--- config.mk ---
export PLATFORM = asap7
export DESIGN_NAME = start_light_seq
export DESIGN_NICKNAME = d
export VERILOG_FILES = /design/src/rtl/start_light_seq.sv
export SDC_FILE = /design/constraint.sdc
export NUM_CORES = 1
export LEC_CHECK = 0
export BUFFER_PORTS_ARGS = -buffer_cell BUFx2_ASAP7_75t_R
export CORE_ASPECT_RATIO = 0.75
export CORE_MARGIN = 3
export CORE_UTILIZATION = 55
export CORNER = BC
export CTS_CLUSTER_SIZE = 10
export DETAILED_ROUTE_END_ITERATION = 8
export GPL_TIMING_DRIVEN = 0
export PLACE_DENSITY_LB_ADDON = 0.1
export SLEW_MARGIN = 20
export SYNTH_ARGS = -nofsm -noshare
export SYNTH_HDL_FRONTEND = slang
export SYNTH_SLANG_ARGS = --single-unit
export TNS_END_PERCENT = 10
--- constraint.sdc ---
# times in ps, capacitances in fF
create_clock -name i_clk -period 410 [get_ports i_clk]
set_clock_uncertainty 15 [all_clocks]
set_input_delay 61.5 -clock i_clk [delete_from_list [all_inputs] [get_ports i_clk]]
set_output_delay 61.5 -clock i_clk [all_outputs]
set_load 2 [all_outputs]
--- src/rtl/start_light_seq.sv ---
// -----------------------------------------------------------------------------
// start_light_seq
//
// Start-light sequencer for the starting-line reaction game. Counts 1 ms ticks
// to light the start lights one per step, holds them all on for a fixed plus
// pseudo-random delay, turns them off ("go"), then measures the player's
// reaction time in ms. A press before "go" is reported as a false start.
//
// Ports:
//   i_clk          system clock
//   i_rst_n        synchronous, active-low reset
//   i_tick         one-cycle 1 ms strobe from the clock divider
//   i_start        one-cycle start request
//   i_react        one-cycle reaction press
//   o_lights       start lights, bit 0 lights first
//   o_busy         sequence or measurement in progress
//   o_valid        o_time_ms holds a valid result
//   o_false_start  last attempt was a press before "go"
//   o_time_ms      measured reaction time in ms (saturating)
//   o_best_ms      best reaction time since reset (only with the option below)
//
// Optional feature:
//   START_LIGHT_SEQ_BEST_EN  adds o_best_ms and the best-time register.
// -----------------------------------------------------------------------------
module start_light_seq #(
    parameter int NUM_LIGHTS  = 5,
    parameter int STEP_MS     = 1000,
    parameter int MIN_HOLD_MS = 200,
    parameter int RAND_W      = 12,
    parameter int TIME_W      = 16
) (
    input  logic                  i_clk,
    input  logic                  i_rst_n,
    input  logic                  i_tick,
    input  logic                  i_start,
    input  logic                  i_react,
    output logic [NUM_LIGHTS-1:0] o_lights,
    output logic                  o_busy,
    output logic                  o_valid,
    output logic                  o_false_start,
`ifdef START_LIGHT_SEQ_BEST_EN
    output logic [TIME_W-1:0]     o_best_ms,
`endif
    output logic [TIME_W-1:0]     o_time_ms
);

    typedef enum logic [2:0] {
        S_IDLE,
        S_LIGHTS,
        S_HOLD,
        S_GO,
        S_DONE,
        S_FALSE
    } state_t;

    localparam logic [NUM_LIGHTS-1:0] ALL_ON    = {NUM_LIGHTS{1'b1}};
    localparam logic [NUM_LIGHTS-1:0] FIRST_ON  = NUM_LIGHTS'(1);
    localparam logic [TIME_W-1:0]     STEP_LAST = TIME_W'(STEP_MS - 1);
    localparam logic [TIME_W-1:0]     MIN_HOLD  = TIME_W'(MIN_HOLD_MS);
    localparam logic [TIME_W-1:0]     CNT_MAX   = {TIME_W{1'b1}};
    localparam logic [15:0]           LFSR_SEED = 16'hACE1;

    state_t                  state_q, state_d;
    logic [NUM_LIGHTS-1:0]   lights_q, lights_d;
    logic                    busy_q, busy_d;
    logic                    valid_q, valid_d;
    logic                    false_q, false_d;
    logic [TIME_W-1:0]       time_q, time_d;
    logic [TIME_W-1:0]       cnt_q, cnt_d;
    logic [TIME_W-1:0]       target_q, target_d;
    logic [15:0]             lfsr_q, lfsr_d;
`ifdef START_LIGHT_SEQ_BEST_EN
    logic [TIME_W-1:0]       best_q, best_d;
`endif

    logic hold_done;

    // A zero target (only reachable with MIN_HOLD_MS=0) ends the hold on the
    // first tick instead of waiting for the counter to wrap.
    assign hold_done = (target_q == '0) || (cnt_q == target_q - 1'b1);

    // Next-state and next-output logic. A press before "go" always wins over
    // a tick arriving in the same cycle, so it is tested first.
    always_comb begin
        state_d  = state_q;
        lights_d = lights_q;
        busy_d   = busy_q;
        valid_d  = valid_q;
        false_d  = false_q;
        time_d   = time_q;
        cnt_d    = cnt_q;
        target_d = target_q;
`ifdef START_LIGHT_SEQ_BEST_EN
        best_d   = best_q;
`endif
        // Fibonacci LFSR, taps 16,14,13,11, free-running every cycle.
        lfsr_d = {lfsr_q[14:0], lfsr_q[15] ^ lfsr_q[13] ^ lfsr_q[12] ^ lfsr_q[10]};

        case (state_q)
            S_IDLE, S_DONE, S_FALSE: begin
                if (i_start) begin
                    state_d  = S_LIGHTS;
                    lights_d = FIRST_ON;
                    cnt_d    = '0;
                    busy_d   = 1'b1;
                    valid_d  = 1'b0;
                    false_d  = 1'b0;
                end
            end
            S_LIGHTS: begin
                if (i_react) begin
                    state_d  = S_FALSE;
                    lights_d = ALL_ON;
                    false_d  = 1'b1;
                    busy_d   = 1'b0;
                    valid_d  = 1'b0;
                end else if (i_tick) begin
                    if (cnt_q == STEP_LAST) begin
                        cnt_d = '0;
                        if (lights_q != ALL_ON) begin
                            lights_d = (lights_q << 1) | FIRST_ON;
                        end else begin
                            state_d  = S_HOLD;
                            target_d = MIN_HOLD + TIME_W'(lfsr_q[RAND_W-1:0]);
                        end
                    end else begin
                        cnt_d = cnt_q + 1'b1;
                    end
                end
            end
            S_HOLD: begin
                if (i_react) begin
                    state_d  = S_FALSE;
                    lights_d = ALL_ON;
                    false_d  = 1'b1;
                    busy_d   = 1'b0;
                    valid_d  = 1'b0;
                end else if (i_tick) begin
                    if (hold_done) begin
                        state_d  = S_GO;
                        lights_d = '0;
                        cnt_d    = '0;
                    end else begin
                        cnt_d = cnt_q + 1'b1;
                    end
                end
            end
            S_GO: begin
                // The reported time is the count before any same-cycle tick.
                if (i_react) begin
                    state_d = S_DONE;
                    time_d  = cnt_q;
                    valid_d = 1'b1;
                    busy_d  = 1'b0;
`ifdef START_LIGHT_SEQ_BEST_EN
                    if (cnt_q < best_q) begin
                        best_d = cnt_q;
                    end
`endif
                end else if (i_tick && (cnt_q != CNT_MAX)) begin
                    cnt_d = cnt_q + 1'b1;
                end
            end
            default: begin
                state_d = S_IDLE;
            end
        endcase
    end

    // State register; reset aborts any sequence in progress.
    always_ff @(posedge i_clk) begin
        if (!i_rst_n) begin
            state_q  <= S_IDLE;
            lights_q <= '0;
            busy_q   <= 1'b0;
            valid_q  <= 1'b0;
            false_q  <= 1'b0;
            time_q   <= '0;
            cnt_q    <= '0;
            target_q <= '0;
            lfsr_q   <= LFSR_SEED;
`ifdef START_LIGHT_SEQ_BEST_EN
            best_q   <= CNT_MAX;
`endif
        end else begin
            state_q  <= state_d;
            lights_q <= lights_d;
            busy_q   <= busy_d;
            valid_q  <= valid_d;
            false_q  <= false_d;
            time_q   <= time_d;
            cnt_q    <= cnt_d;
            target_q <= target_d;
            lfsr_q   <= lfsr_d;
`ifdef START_LIGHT_SEQ_BEST_EN
            best_q   <= best_d;
`endif
        end
    end

    assign o_lights      = lights_q;
    assign o_busy        = busy_q;
    assign o_valid       = valid_q;
    assign o_false_start = false_q;
    assign o_time_ms     = time_q;
`ifdef START_LIGHT_SEQ_BEST_EN
    assign o_best_ms     = best_q;
`endif

endmodule
==> flow_metrics.py, run 1 <==
metrics = {
    "global_routing": {
        "use_m4_pct": 1.781,
        "use_m3_pct": 9.139,
        "gr-max-usage-layer": "M2",
        "overflow": 0,
        "grt_pass1_vias": 3509,
        "grt.total_usage_pct": 5.145,
        "grt_use_m2_pct": 13.05,
        "grt_max_degree": 14,
        "grt_pass1_wl_um": 1735,
    },
    "synth": {
        "syn_nets": 457,
        "synth_area_per_cell_um2": 0.1260,
        "ys_ff_latch": 72,
        "syn_inst": 452,
        "synth.yosys.seq_area_share_pct": 36.88,
        "synth_cell_types": 37,
        "ys_warn_count": 1,
        "netlist_area_um2": 56.94,
    },
    "clock_network": {
        "clock_sinks": 72,
        "tritoncts": "built",
        "cts_root_buf": "BUFx4",
        "post-cts-setup-buffers": 0,
        "clockBufferDepth": 2,
        "cts_max_level": 3,
        "cts_hold_buf": 0,
        "cts-resized-gates": 0,
        "cts-buffers-inserted": 9,
        "clk_pin_slew_ps": 19,
        "clk_latency_ps": 48,
    },
    "layout": {
        "multi_input_area_um2": 30.55,
        "nets": 495,
        "register_area_um2": 21.00,
        "n_fill_cell": 535,
        "drive_gt1_share_pct": 38.18,
        "syn_to_final_growth_pct": 10.55,
        "layout_common_cells": "72 x DFFHQNx1, 62 x INVx1, 50 x BUFx2",
        "post-route-util_pct": 64.17,
        "final_common_cell": "DFFHQNx1",
        "diodes": 0,
    },
    "detailed_routing": {
        "vias": 4020,
        "wl_m3_um": 489,
        "drt_first_iter_violations": 124,
        "antenna_left": 0,
        "dr.pass1.iters": 4,
        "routed_wl_um": 1102,
        "via_per_inst": 7.217,
        "drc": 0,
        "wl_m4_um": 99,
        "wl_per_cell_um": 1.978,
        "m2_length_um": 499,
    },
    "power": {
        "peakVddDrop_uv": 3000,
        "comb_power_share_pct": 14.0,
        "power.internal_uw": 441.8,
        "p_per_area_nw_per_um2": 9520,
        "p_sw_uw": 157.4,
        "seqPwrFrac_pct": 47.0,
        "power_leakage_nw": 43.86,
        "p_clk_share_pct": 39.0,
        "p_sw_share_pct": 26.27,
    },
    "sta": {
        "timing.fmax_mhz": 3179,
        "fin_crit_sh_pct": 76.71,
        "tightestPinTransition_ps": 71.38,
        "setup_ws_ps": 95.48,
        "fin_crit_ps": 314.5,
        "hold_viol": 0,
        "tns_ps": 0,
        "setup_viol": 0,
        "relSlewSlack_pct": 77.69,
        "drv_slew": 0,
        "rsz0062_at_grt": "false",
    },
    "hold_path": {
        "min-delay-start": "lfsr_q[14]$_SDFF_PN0_",
        "min_to": "lfsr_q[15]$_SDFF_PN1_",
        "worstHoldPathType": "flip-flop to flip-flop",
        "holdPathStages": 1,
    },
    "setup_path": {
        "cp_cell_sequence": "OR3x2, OR4x1, OR5x1, OA22x2, BUFx6f, AND4x1, AND3x2, BUFx6f, AO21x1, AO21x2",
        "cp_data_arrival_time_ps": 346,
        "rr_worst_depth": 10,
        "max_stage_delay_ps": 57,
        "critPathLaunchType": "flip-flop",
        "rr_startpoint": "cnt_q[2]$_SDFFE_PN0P_",
        "worstSetupPathType": "flip-flop to flip-flop",
        "reg2reg_to": "cnt_q[11]$_SDFFE_PN0P_",
        "regToRegSetupSlack_ps": 95,
        "cp_slowest_cell": "DFFHQNx1",
        "required_ps": 441,
        "end_kind": "flip-flop",
        "crit_top_cell": "BUFx6f",
        "cp_max_fo": 10,
    },
    "die": {
        "dieArea_um2": 262.9,
        "die_h_um": 14.81,
        "die_w_um": 17.75,
        "io_pins": 29,
        "coreArea_um2": 98.08,
        "rows": 31,
        "start_util_pct": 58.05,
    },
    "placement": {
        "pre_cts_slack_ps": 96.67,
        "gp_congestion": 0.5455,
        "dp_hpwl_um": 837.4,
        "port_buffers": 27,
    },
    "run": {
        "cap_violations": 0,
    },
    "outcome": {
        "status": "complete, no violations",
    },
}
==> worst max-delay path by stage <==
stage	endpoint	slack, ps	startpoint
final	cnt_q[11]$_SDFFE_PN0P_	95	cnt_q[2]$_SDFFE_PN0P_
after global routing	cnt_q[11]$_SDFFE_PN0P_	88	cnt_q[7]$_SDFFE_PN0P_
after CTS	cnt_q[11]$_SDFFE_PN0P_	100	cnt_q[7]$_SDFFE_PN0P_
after detailed placement	state_q[1]$_SDFFE_PN0P_	97	target_q[0]$_SDFFE_PN0P_
after global placement	state_q[1]$_SDFFE_PN0P_	99	target_q[0]$_SDFFE_PN0P_
after floorplan	state_q[1]$_SDFFE_PN0P_	111	target_q[2]$_SDFFE_PN0P_
==> cells in the mapped netlist <==
| cell type | number | area (um2) |
|---|---|---|
| NOR3x1 | 3 | 0.4811 |
| AOI21x1 | 4 | 0.4666 |
| AO21x1 | 22 | 1.925 |
| AO32x1 | 1 | 0.1166 |
| OR4x1 | 8 | 0.8165 |
| NOR2x1 | 19 | 1.662 |
| OA211x2 | 35 | 4.082 |
| AO31x2 | 1 | 0.2333 |
| AOI211x1 | 2 | 0.3499 |
| OA222x2 | 1 | 0.1750 |
| OAI21x1 | 3 | 0.3499 |
| OA22x2 | 2 | 0.2916 |
| OA21x2 | 20 | 2.041 |
| NAND3x1 | 5 | 0.8019 |
| BUFx2 | 22 | 1.604 |
| DFFHQNx1 | 72 | 21.00 |
| BUFx6f | 4 | 0.5832 |
| OR3x2 | 1 | 0.1021 |
| OAI22x1 | 2 | 0.2916 |
| AND2x2 | 9 | 0.7873 |
| AND5x1 | 4 | 0.4666 |
| OR2x2 | 9 | 0.7873 |
| BUFx3 | 3 | 0.2624 |
| AO211x2 | 1 | 0.2333 |
| AND3x1 | 22 | 1.925 |
| XNOR2x2 | 12 | 1.925 |
| AO21x2 | 12 | 1.225 |
| AO221x1 | 3 | 0.4374 |
| OR3x1 | 16 | 1.400 |
| BUFx4f | 2 | 0.2333 |
| AND4x1 | 15 | 1.531 |
| AND3x2 | 1 | 0.1021 |
| AND4x2 | 1 | 0.1166 |
| NAND2x1 | 41 | 3.587 |
| INVx1 | 62 | 2.712 |
| XOR2x2 | 10 | 1.604 |
| OR5x1 | 2 | 0.2333 |
==> flip-flops by register name (all words and copies together) (netlist names) <==
| signal | cells |
|---|---|
| o_lights | 5 |
| o_valid | 1 |
| target_q | 13 |
| o_busy | 1 |
| cnt_q | 16 |
| lfsr_q | 16 |
| o_false_start | 1 |
| o_time_ms | 16 |
| state_q | 3 |
==> area by class of cell <==
class / instances / share of cell area (%)
clock buffer: 12 / 2.965
timing repair buffer: 27 / 3.127
tap: 62 / 2.872
multi-input combinational: 287 / 48.53
inverter: 62 / 4.309
sequential: 72 / 33.36
buffer: 31 / 4.262
clock inverter: 4 / 0.5791
==> power by group through the flow <==
stage                     combinational [mW]  sequential [mW]  clock [mW]
after floorplan                       0.0710            0.291           0
after global placement                0.0831            0.292           0
after detailed placement              0.0836            0.292           0
after CTS                             0.0840            0.282       0.235
after global routing                  0.0877            0.282       0.243
final                                 0.0840            0.282       0.233
==> per-layer routing <==
layer / vias up / share of wire, %
M1: 1619 / -
M2: 2140 / 45
M3: 241 / 44
M4: 20 / 9.0
M5: 0 / 1.3
M6: 0 / 0
M7: - / 0
==> worst max-delay path: cells and delay by family (launching register included) <==
family / cells / cell delay (ps)
flops: 1 / 57
compound gates: 3 / 53
buf+inv: 2 / 33
simple gates: 5 / 147
==> cell families (layout without fill, tap and decap cells) <==
group           count (synthesis)  count (layout)  synth area share [%]
xor+xnor                       22              22                 6.197
buf+inv                        93             136                 9.475
compound gates                109             109                 21.46
simple gates                  156             156                 25.99
flops                          72              72                 36.88
==> per-stage QoR <==
step | power (mW) | std cells | hold WS, ps | area (um2)
after floorplan | 0.3622 | 452 | 15.38 | 56.93
after global placement | 0.3750 | 541 | 15.48 | 60.71
after CTS | 0.6013 | 557 | 14.88 | 62.94
final | 0.5992 | 557 | 15.06 | 62.94
after global routing | 0.6126 | 557 | 15.28 | 62.94
after detailed placement | 0.3754 | 541 | 16.14 | 60.71
(Power assumes the default switching activity.)
==> inputs of run 2 (changes only) <==
==> constraint.sdc (replaced) <==
# times in ps, capacitances in fF
create_clock -name i_clk -period 317 [get_ports i_clk]
set_clock_uncertainty 15 [all_clocks]
set_input_delay 47.55 -clock i_clk [delete_from_list [all_inputs] [get_ports i_clk]]
set_output_delay 47.55 -clock i_clk [all_outputs]
set_load 2 [all_outputs]
==> run 2 against run 1 <==
  * Via count rose by 1.9%
  * Wire length rose by 1.0%
  * Combinational power rose by 30%
  * Sequential power rose by 29%
  * Count of clock-buffer cells in the layout did not move
  * Cell area rose by 1.1%
  * Clock power rose by 30%
  * Sequential share of layout area fell by 0.24 points
==> flow_metrics.py, run 2 (same netlist as run 1, synthesis figures left out) <==
metrics = {
    "power": {
        "p_sw_uw": 203.6,
        "power_leakage_nw": 45.18,
        "comb_power_share_pct": 14.0,
        "p_clk_share_pct": 39.0,
        "p_sw_share_pct": 26.27,
        "peakVddDrop_uv": 3885,
        "p_per_area_nw_per_um2": 12180,
        "power.internal_uw": 571.4,
        "seqPwrFrac_pct": 47.0,
    },
    "die": {
        "io_pins": 29,
        "die_w_um": 17.75,
        "die_h_um": 14.81,
        "start_util_pct": 58.05,
        "coreArea_um2": 98.08,
        "rows": 31,
        "dieArea_um2": 262.9,
    },
    "sta": {
        "hold-worst-slack_ps": 9.211,
        "rsz0062_at_grt": "false",
        "setup_viol": 0,
        "tns_ps": 0,
        "fin_crit_sh_pct": 97.81,
        "timing.fmax_mhz": 3225,
        "drv_slew": 0,
        "hold_viol": 0,
        "fin_crit_ps": 310.1,
        "tightestPinTransition_ps": 71.87,
        "relSlewSlack_pct": 77.54,
    },
    "layout": {
        "register_area_um2": 21.07,
        "layout_common_cells": "67 x DFFHQNx1, 62 x INVx1, 50 x BUFx2",
        "multi_input_area_um2": 30.55,
        "drive_gt1_share_pct": 40.04,
        "diodes": 0,
        "n_fill_cell": 536,
        "final_common_cell": "DFFHQNx1",
        "nets": 502,
        "syn_to_final_growth_pct": 11.75,
    },
    "detailed_routing": {
        "drt_first_iter_violations": 140,
        "wl_per_cell_um": 1.973,
        "drc": 0,
        "antenna_left": 0,
        "vias": 4096,
        "via_per_inst": 7.262,
        "dr.pass1.iters": 4,
        "routed_wl_um": 1113,
    },
    "setup_path": {
        "critPathTopFamily": "simple AND/OR/NAND/NOR gates",
        "required_ps": 348,
        "cp_slowest_cell": "DFFHQNx1",
        "worstSetupPathType": "flip-flop to flip-flop",
        "crit_start": "cnt_q[9]$_SDFFE_PN0P_",
        "rr_startpoint": "cnt_q[9]$_SDFFE_PN0P_",
        "reg2reg_to": "cnt_q[6]$_SDFFE_PN0P_",
        "critPathLaunchType": "flip-flop",
        "end_kind": "flip-flop",
        "cp_cell_sequence": "OR4x1, OR4x1, OR5x1, OA22x2, BUFx6f, AND4x1, AND3x2, BUFx6f, AO21x1, AO21x2",
        "regToRegSetupSlack_ps": 7,
        "rr_worst_depth": 10,
        "cp_data_arrival_time_ps": 341,
        "cp_max_fo": 10,
        "max_stage_delay_ps": 54,
        "cp_num_buf_inv": 2,
    },
    "clock_network": {
        "tritoncts": "built",
        "cts_max_level": 3,
        "cts-buffers-inserted": 9,
        "clk_latency_ps": 48,
        "clk_pin_slew_ps": 19,
        "cts_hold_buf": 0,
        "clockBufferDepth": 2,
        "cts_root_buf": "BUFx4",
        "clock_sinks": 72,
    },
    "global_routing": {
        "grt_pass1_vias": 3509,
        "grt_max_degree": 14,
        "grt.total_usage_pct": 5.145,
        "grt_pass1_wl_um": 1735,
        "overflow": 0,
    },
    "hold_path": {
        "min-delay-start": "i_start",
        "holdPathStages": 3,
        "worstHoldPathType": "input port to flip-flop",
        "min_to": "o_false_start$_SDFFE_PN0P_",
    },
    "placement": {
        "dp_hpwl_um": 837.4,
        "port_buffers": 27,
        "gp_congestion": 0.5455,
    },
    "run": {
        "cap_violations": 0,
    },
    "outcome": {
        "status": "complete, no violations",
    },
}
run 2: cell count changes in the layout (fill, tap and decap cells not counted):
cell,before,now
DFFHQNx1,72,67
BUFx3,3,10
DFFHQNx2,0,5
run 2: metrics by stage:
| step | total power [mW] | setup WS [ps] | cell area [um2] | util (%) | instances |
|---|---|---|---|---|---|
| CTS | 0.7777 | 6.947 | 62.94 | 64.17 | 557 |
| detailed placement | 0.4856 | 3.670 | 60.71 | 61.90 | 541 |
| floorplan | 0.4684 | 18.16 | 56.93 | - | 452 |
| global route | 0.7924 | 0.3880 | 63.63 | 64.87 | 564 |
| finish | 0.7751 | 6.932 | 63.63 | 64.87 | 564 |
| global placement | 0.4850 | 5.889 | 60.71 | 61.90 | 541 |
run 2: worst max-delay path by stage:
| stage | end | slack [ps] | cells past startpoint |
|---|---|---|---|
| 3_5_place_dp | state_q[1]$_SDFFE_PN0P_ | 4 | 10 |
| 2_1_floorplan | state_q[1]$_SDFFE_PN0P_ | 18 | 11 |
| 3_3_place_gp | state_q[1]$_SDFFE_PN0P_ | 6 | 10 |
| 4_1_cts | cnt_q[11]$_SDFFE_PN0P_ | 7 | 10 |
| 6_report | cnt_q[6]$_SDFFE_PN0P_ | 7 | 10 |
| 5_1_grt | cnt_q[11]$_SDFFE_PN0P_ | 0.4 | 11 |
run 2: worst register-to-register path, stage delays in order, from the launching register on:
cell	delay [ps]
DFFHQNx1	54
OR4x1	37
OR4x1	37
OR5x1	41
OA22x2	22
BUFx6f	15
AND4x1	14
AND3x2	19
BUFx6f	21
AO21x1	17
AO21x2	16
run 2: cell type report:
type / instances / area share (%)
repair buffers: 34 / 4.056
plain buffers: 31 / 4.216
multi-input cells: 287 / 48.01
inverters: 62 / 4.262
flip-flops and latches: 72 / 33.11
well taps: 62 / 2.841
clock inverters: 4 / 0.5729
clock buffers: 12 / 2.933
run 2: layer usage:
layer	global-route usage, %	routed length (um)
M7	0	0
M6	0	0
M3	9.139	495
M4	1.781	107
M5	0.8910	15
M2	13.05	496
run 2: power by group through the flow:
stage / Sequential, mW / Combinational, mW / Clock, mW
2_1_floorplan: 0.377 / 0.0918 / 0
3_3_place_gp: 0.377 / 0.108 / 0
3_5_place_dp: 0.377 / 0.108 / 0
4_1_cts: 0.365 / 0.109 / 0.305
5_1_grt: 0.365 / 0.114 / 0.314
6_report: 0.364 / 0.109 / 0.302
run 2: timing repair:
item / 4_1_cts / 5_1_grt
endpoints found under the setup margin: 0 / 12
resized for setup: 0 / 5
setup buffers: 0 / 7
==> inputs of run 3 (changes only) <==
--- a/config.mk
+++ b/config.mk
@@ -5,6 +5,7 @@
 export SDC_FILE = /design/constraint.sdc
 export NUM_CORES = 1
 export LEC_CHECK = 0
+export ABC_CLOCK_PERIOD_IN_PS = 317
 export BUFFER_PORTS_ARGS = -buffer_cell BUFx2_ASAP7_75t_R
 export CORE_ASPECT_RATIO = 0.75
 export CORE_MARGIN = 3
@@ -13,7 +14,9 @@
 export CTS_CLUSTER_SIZE = 10
 export DETAILED_ROUTE_END_ITERATION = 8
 export GPL_TIMING_DRIVEN = 0
+export MAX_ROUTING_LAYER = M5
 export PLACE_DENSITY_LB_ADDON = 0.1
+export RECOVER_POWER = 50
 export SLEW_MARGIN = 20
 export SYNTH_ARGS = -nofsm -noshare
 export SYNTH_HDL_FRONTEND = slang
==> run 3 against run 2 <==
  * Non-clock buffer count is the same
  * Register-to-register slack hardly changed
  * Sequential cell count did not move
  * Die area stayed put
  * Global-route usage up 1.5 points
  * Wire length decreased by 0.18%
  * First-iteration DRC count decreased by 24%
  * Combinational power about the same
  * Sequential power barely moved
  * Count of clock-buffer cells in the layout unchanged
  * Clock power is essentially flat
  * Critical path depth unchanged
  * Largest power group unchanged
==> flow_metrics.py, run 3 (same netlist as run 1, synthesis figures left out) <==
metrics = {
    "outcome": {
        "status": "complete, no violations",
    },
    "power": {
        "comb_power_share_pct": 14.0,
        "power.internal_uw": 571.3,
        "p_sw_uw": 203.9,
        "peakVddDrop_uv": 3882,
        "p_per_area_nw_per_um2": 12190,
        "seqPwrFrac_pct": 47.0,
        "total_power_uw": 775.3,
        "p_sw_share_pct": 26.30,
        "power_leakage_nw": 45.18,
        "p_clk_share_pct": 39.0,
    },
    "detailed_routing": {
        "vias": 4047,
        "dr.pass1.iters": 2,
        "routed_wl_um": 1111,
        "drt_first_iter_violations": 106,
        "wl_per_cell_um": 1.970,
        "via_per_inst": 7.176,
        "antenna_left": 0,
        "drc": 0,
    },
    "clock_network": {
        "clk_pin_slew_ps": 19,
        "cts_max_level": 3,
        "clock_sinks": 72,
        "tritoncts": "built",
        "clk_latency_ps": 48,
        "cts_root_buf": "BUFx4",
        "cts-buffers-inserted": 9,
        "clockBufferDepth": 2,
    },
    "global_routing": {
        "grt_pass1_vias": 3514,
        "grt.total_usage_pct": 6.679,
        "grt_pass1_wl_um": 1733,
        "grt_max_degree": 14,
        "overflow": 0,
    },
    "layout": {
        "drive_gt1_share_pct": 40.04,
        "diodes": 0,
        "syn_to_final_growth_pct": 11.75,
        "layout_common_cells": "67 x DFFHQNx1, 62 x INVx1, 50 x BUFx2",
        "final_common_cell": "DFFHQNx1",
        "nets": 502,
    },
    "placement": {
        "gp_congestion": 0.5953,
        "port_buffers": 27,
        "dp_hpwl_um": 837.4,
    },
    "die": {
        "coreArea_um2": 98.08,
        "die_w_um": 17.75,
        "start_util_pct": 58.05,
        "die_h_um": 14.81,
        "io_pins": 29,
        "dieArea_um2": 262.9,
        "rows": 31,
    },
    "setup_path": {
        "end_kind": "flip-flop",
        "cp_data_arrival_time_ps": 341,
        "critPathLaunchType": "flip-flop",
        "worstSetupPathType": "flip-flop to flip-flop",
        "cp_max_fo": 10,
        "required_ps": 349,
    },
    "sta": {
        "drv_slew": 0,
        "fin_crit_ps": 309.1,
        "tns_ps": 0,
        "setup_viol": 0,
        "hold-worst-slack_ps": 9.162,
        "timing.fmax_mhz": 3235,
        "fin_crit_sh_pct": 97.52,
        "hold_viol": 0,
        "tightestPinTransition_ps": 71.51,
        "rsz0062_at_grt": "false",
        "relSlewSlack_pct": 77.65,
    },
    "run": {
        "cap_violations": 0,
    },
    "hold_path": {
        "worstHoldPathType": "input port to flip-flop",
    },
}
[run 3: power groups by stage]
stage	Combinational (mW)	Clock, mW	Sequential, mW
after floorplan	0.0918	0	0.377
after global placement	0.108	0	0.377
after detailed placement	0.108	0	0.377
after CTS	0.109	0.305	0.365
after global routing	0.114	0.314	0.365
final	0.109	0.302	0.364
[run 3: layer usage]
metal	track usage [%]	part of all wire [%]	wire, um	vias to the layer above
M7	-	0	0	-
M6	-	0	0	0
M5	0.8910	1.4	15	0
M4	1.781	9.3	103	24
M3	9.150	44	491	221
M2	13.00	45	501	2169
M1	-	-	-	1633
[run 3: final cells by class]
type,count,area [um2]
flip-flops and latches,72,21.07
clock buffers,12,1.866
clock inverters,4,0.3645
multi-input cells,287,30.55
plain buffers,31,2.683
inverters,62,2.712
well taps,62,1.808
repair buffers,34,2.581
fillers,536,34.45
[run 3: path summary, 6_finish.rpt]
| path | startpoint | end | slack (ps) | cells after the start |
|---|---|---|---|---|
| hold / removal | i_start | o_false_start$_SDFFE_PN0P_ | 9 | 3 |
| hold reg to reg | lfsr_q[14]$_SDFF_PN0_ | lfsr_q[15]$_SDFF_PN1_ | 15 | 1 |
| setup reg to reg | target_q[0]$_SDFFE_PN0P_ | state_q[1]$_SDFFE_PN0P_ | 8 | 10 |
| setup / recovery | target_q[0]$_SDFFE_PN0P_ | state_q[1]$_SDFFE_PN0P_ | 8 | 10 |
[run 3: timing repair]
action,4_1_cts,5_1_grt
hold buffers,0,0
resized for setup,0,5
endpoints found under the setup margin,0,12
setup buffers,0,7
[run 3: worst max-delay path, stage by stage (launching register included)]
cell	delay, ps
DFFHQNx1	52
AND4x2	37
BUFx4f	22
XNOR2x2	27
AO221x1	22
AO211x2	19
OR4x1	28
AO31x2	17
BUFx4f	18
AO221x1	22
OA211x2	25
[run 3: through the flow]
step	utilization (%)	instance area, um2	std cells	worst slack [ps]
floorplan	-	56.93	452	18.16
global placement	61.90	60.71	541	5.819
detailed placement	61.90	60.71	541	3.598
CTS	64.17	62.94	557	6.867
global route	64.87	63.63	564	0.4265
finish	64.87	63.63	564	7.853
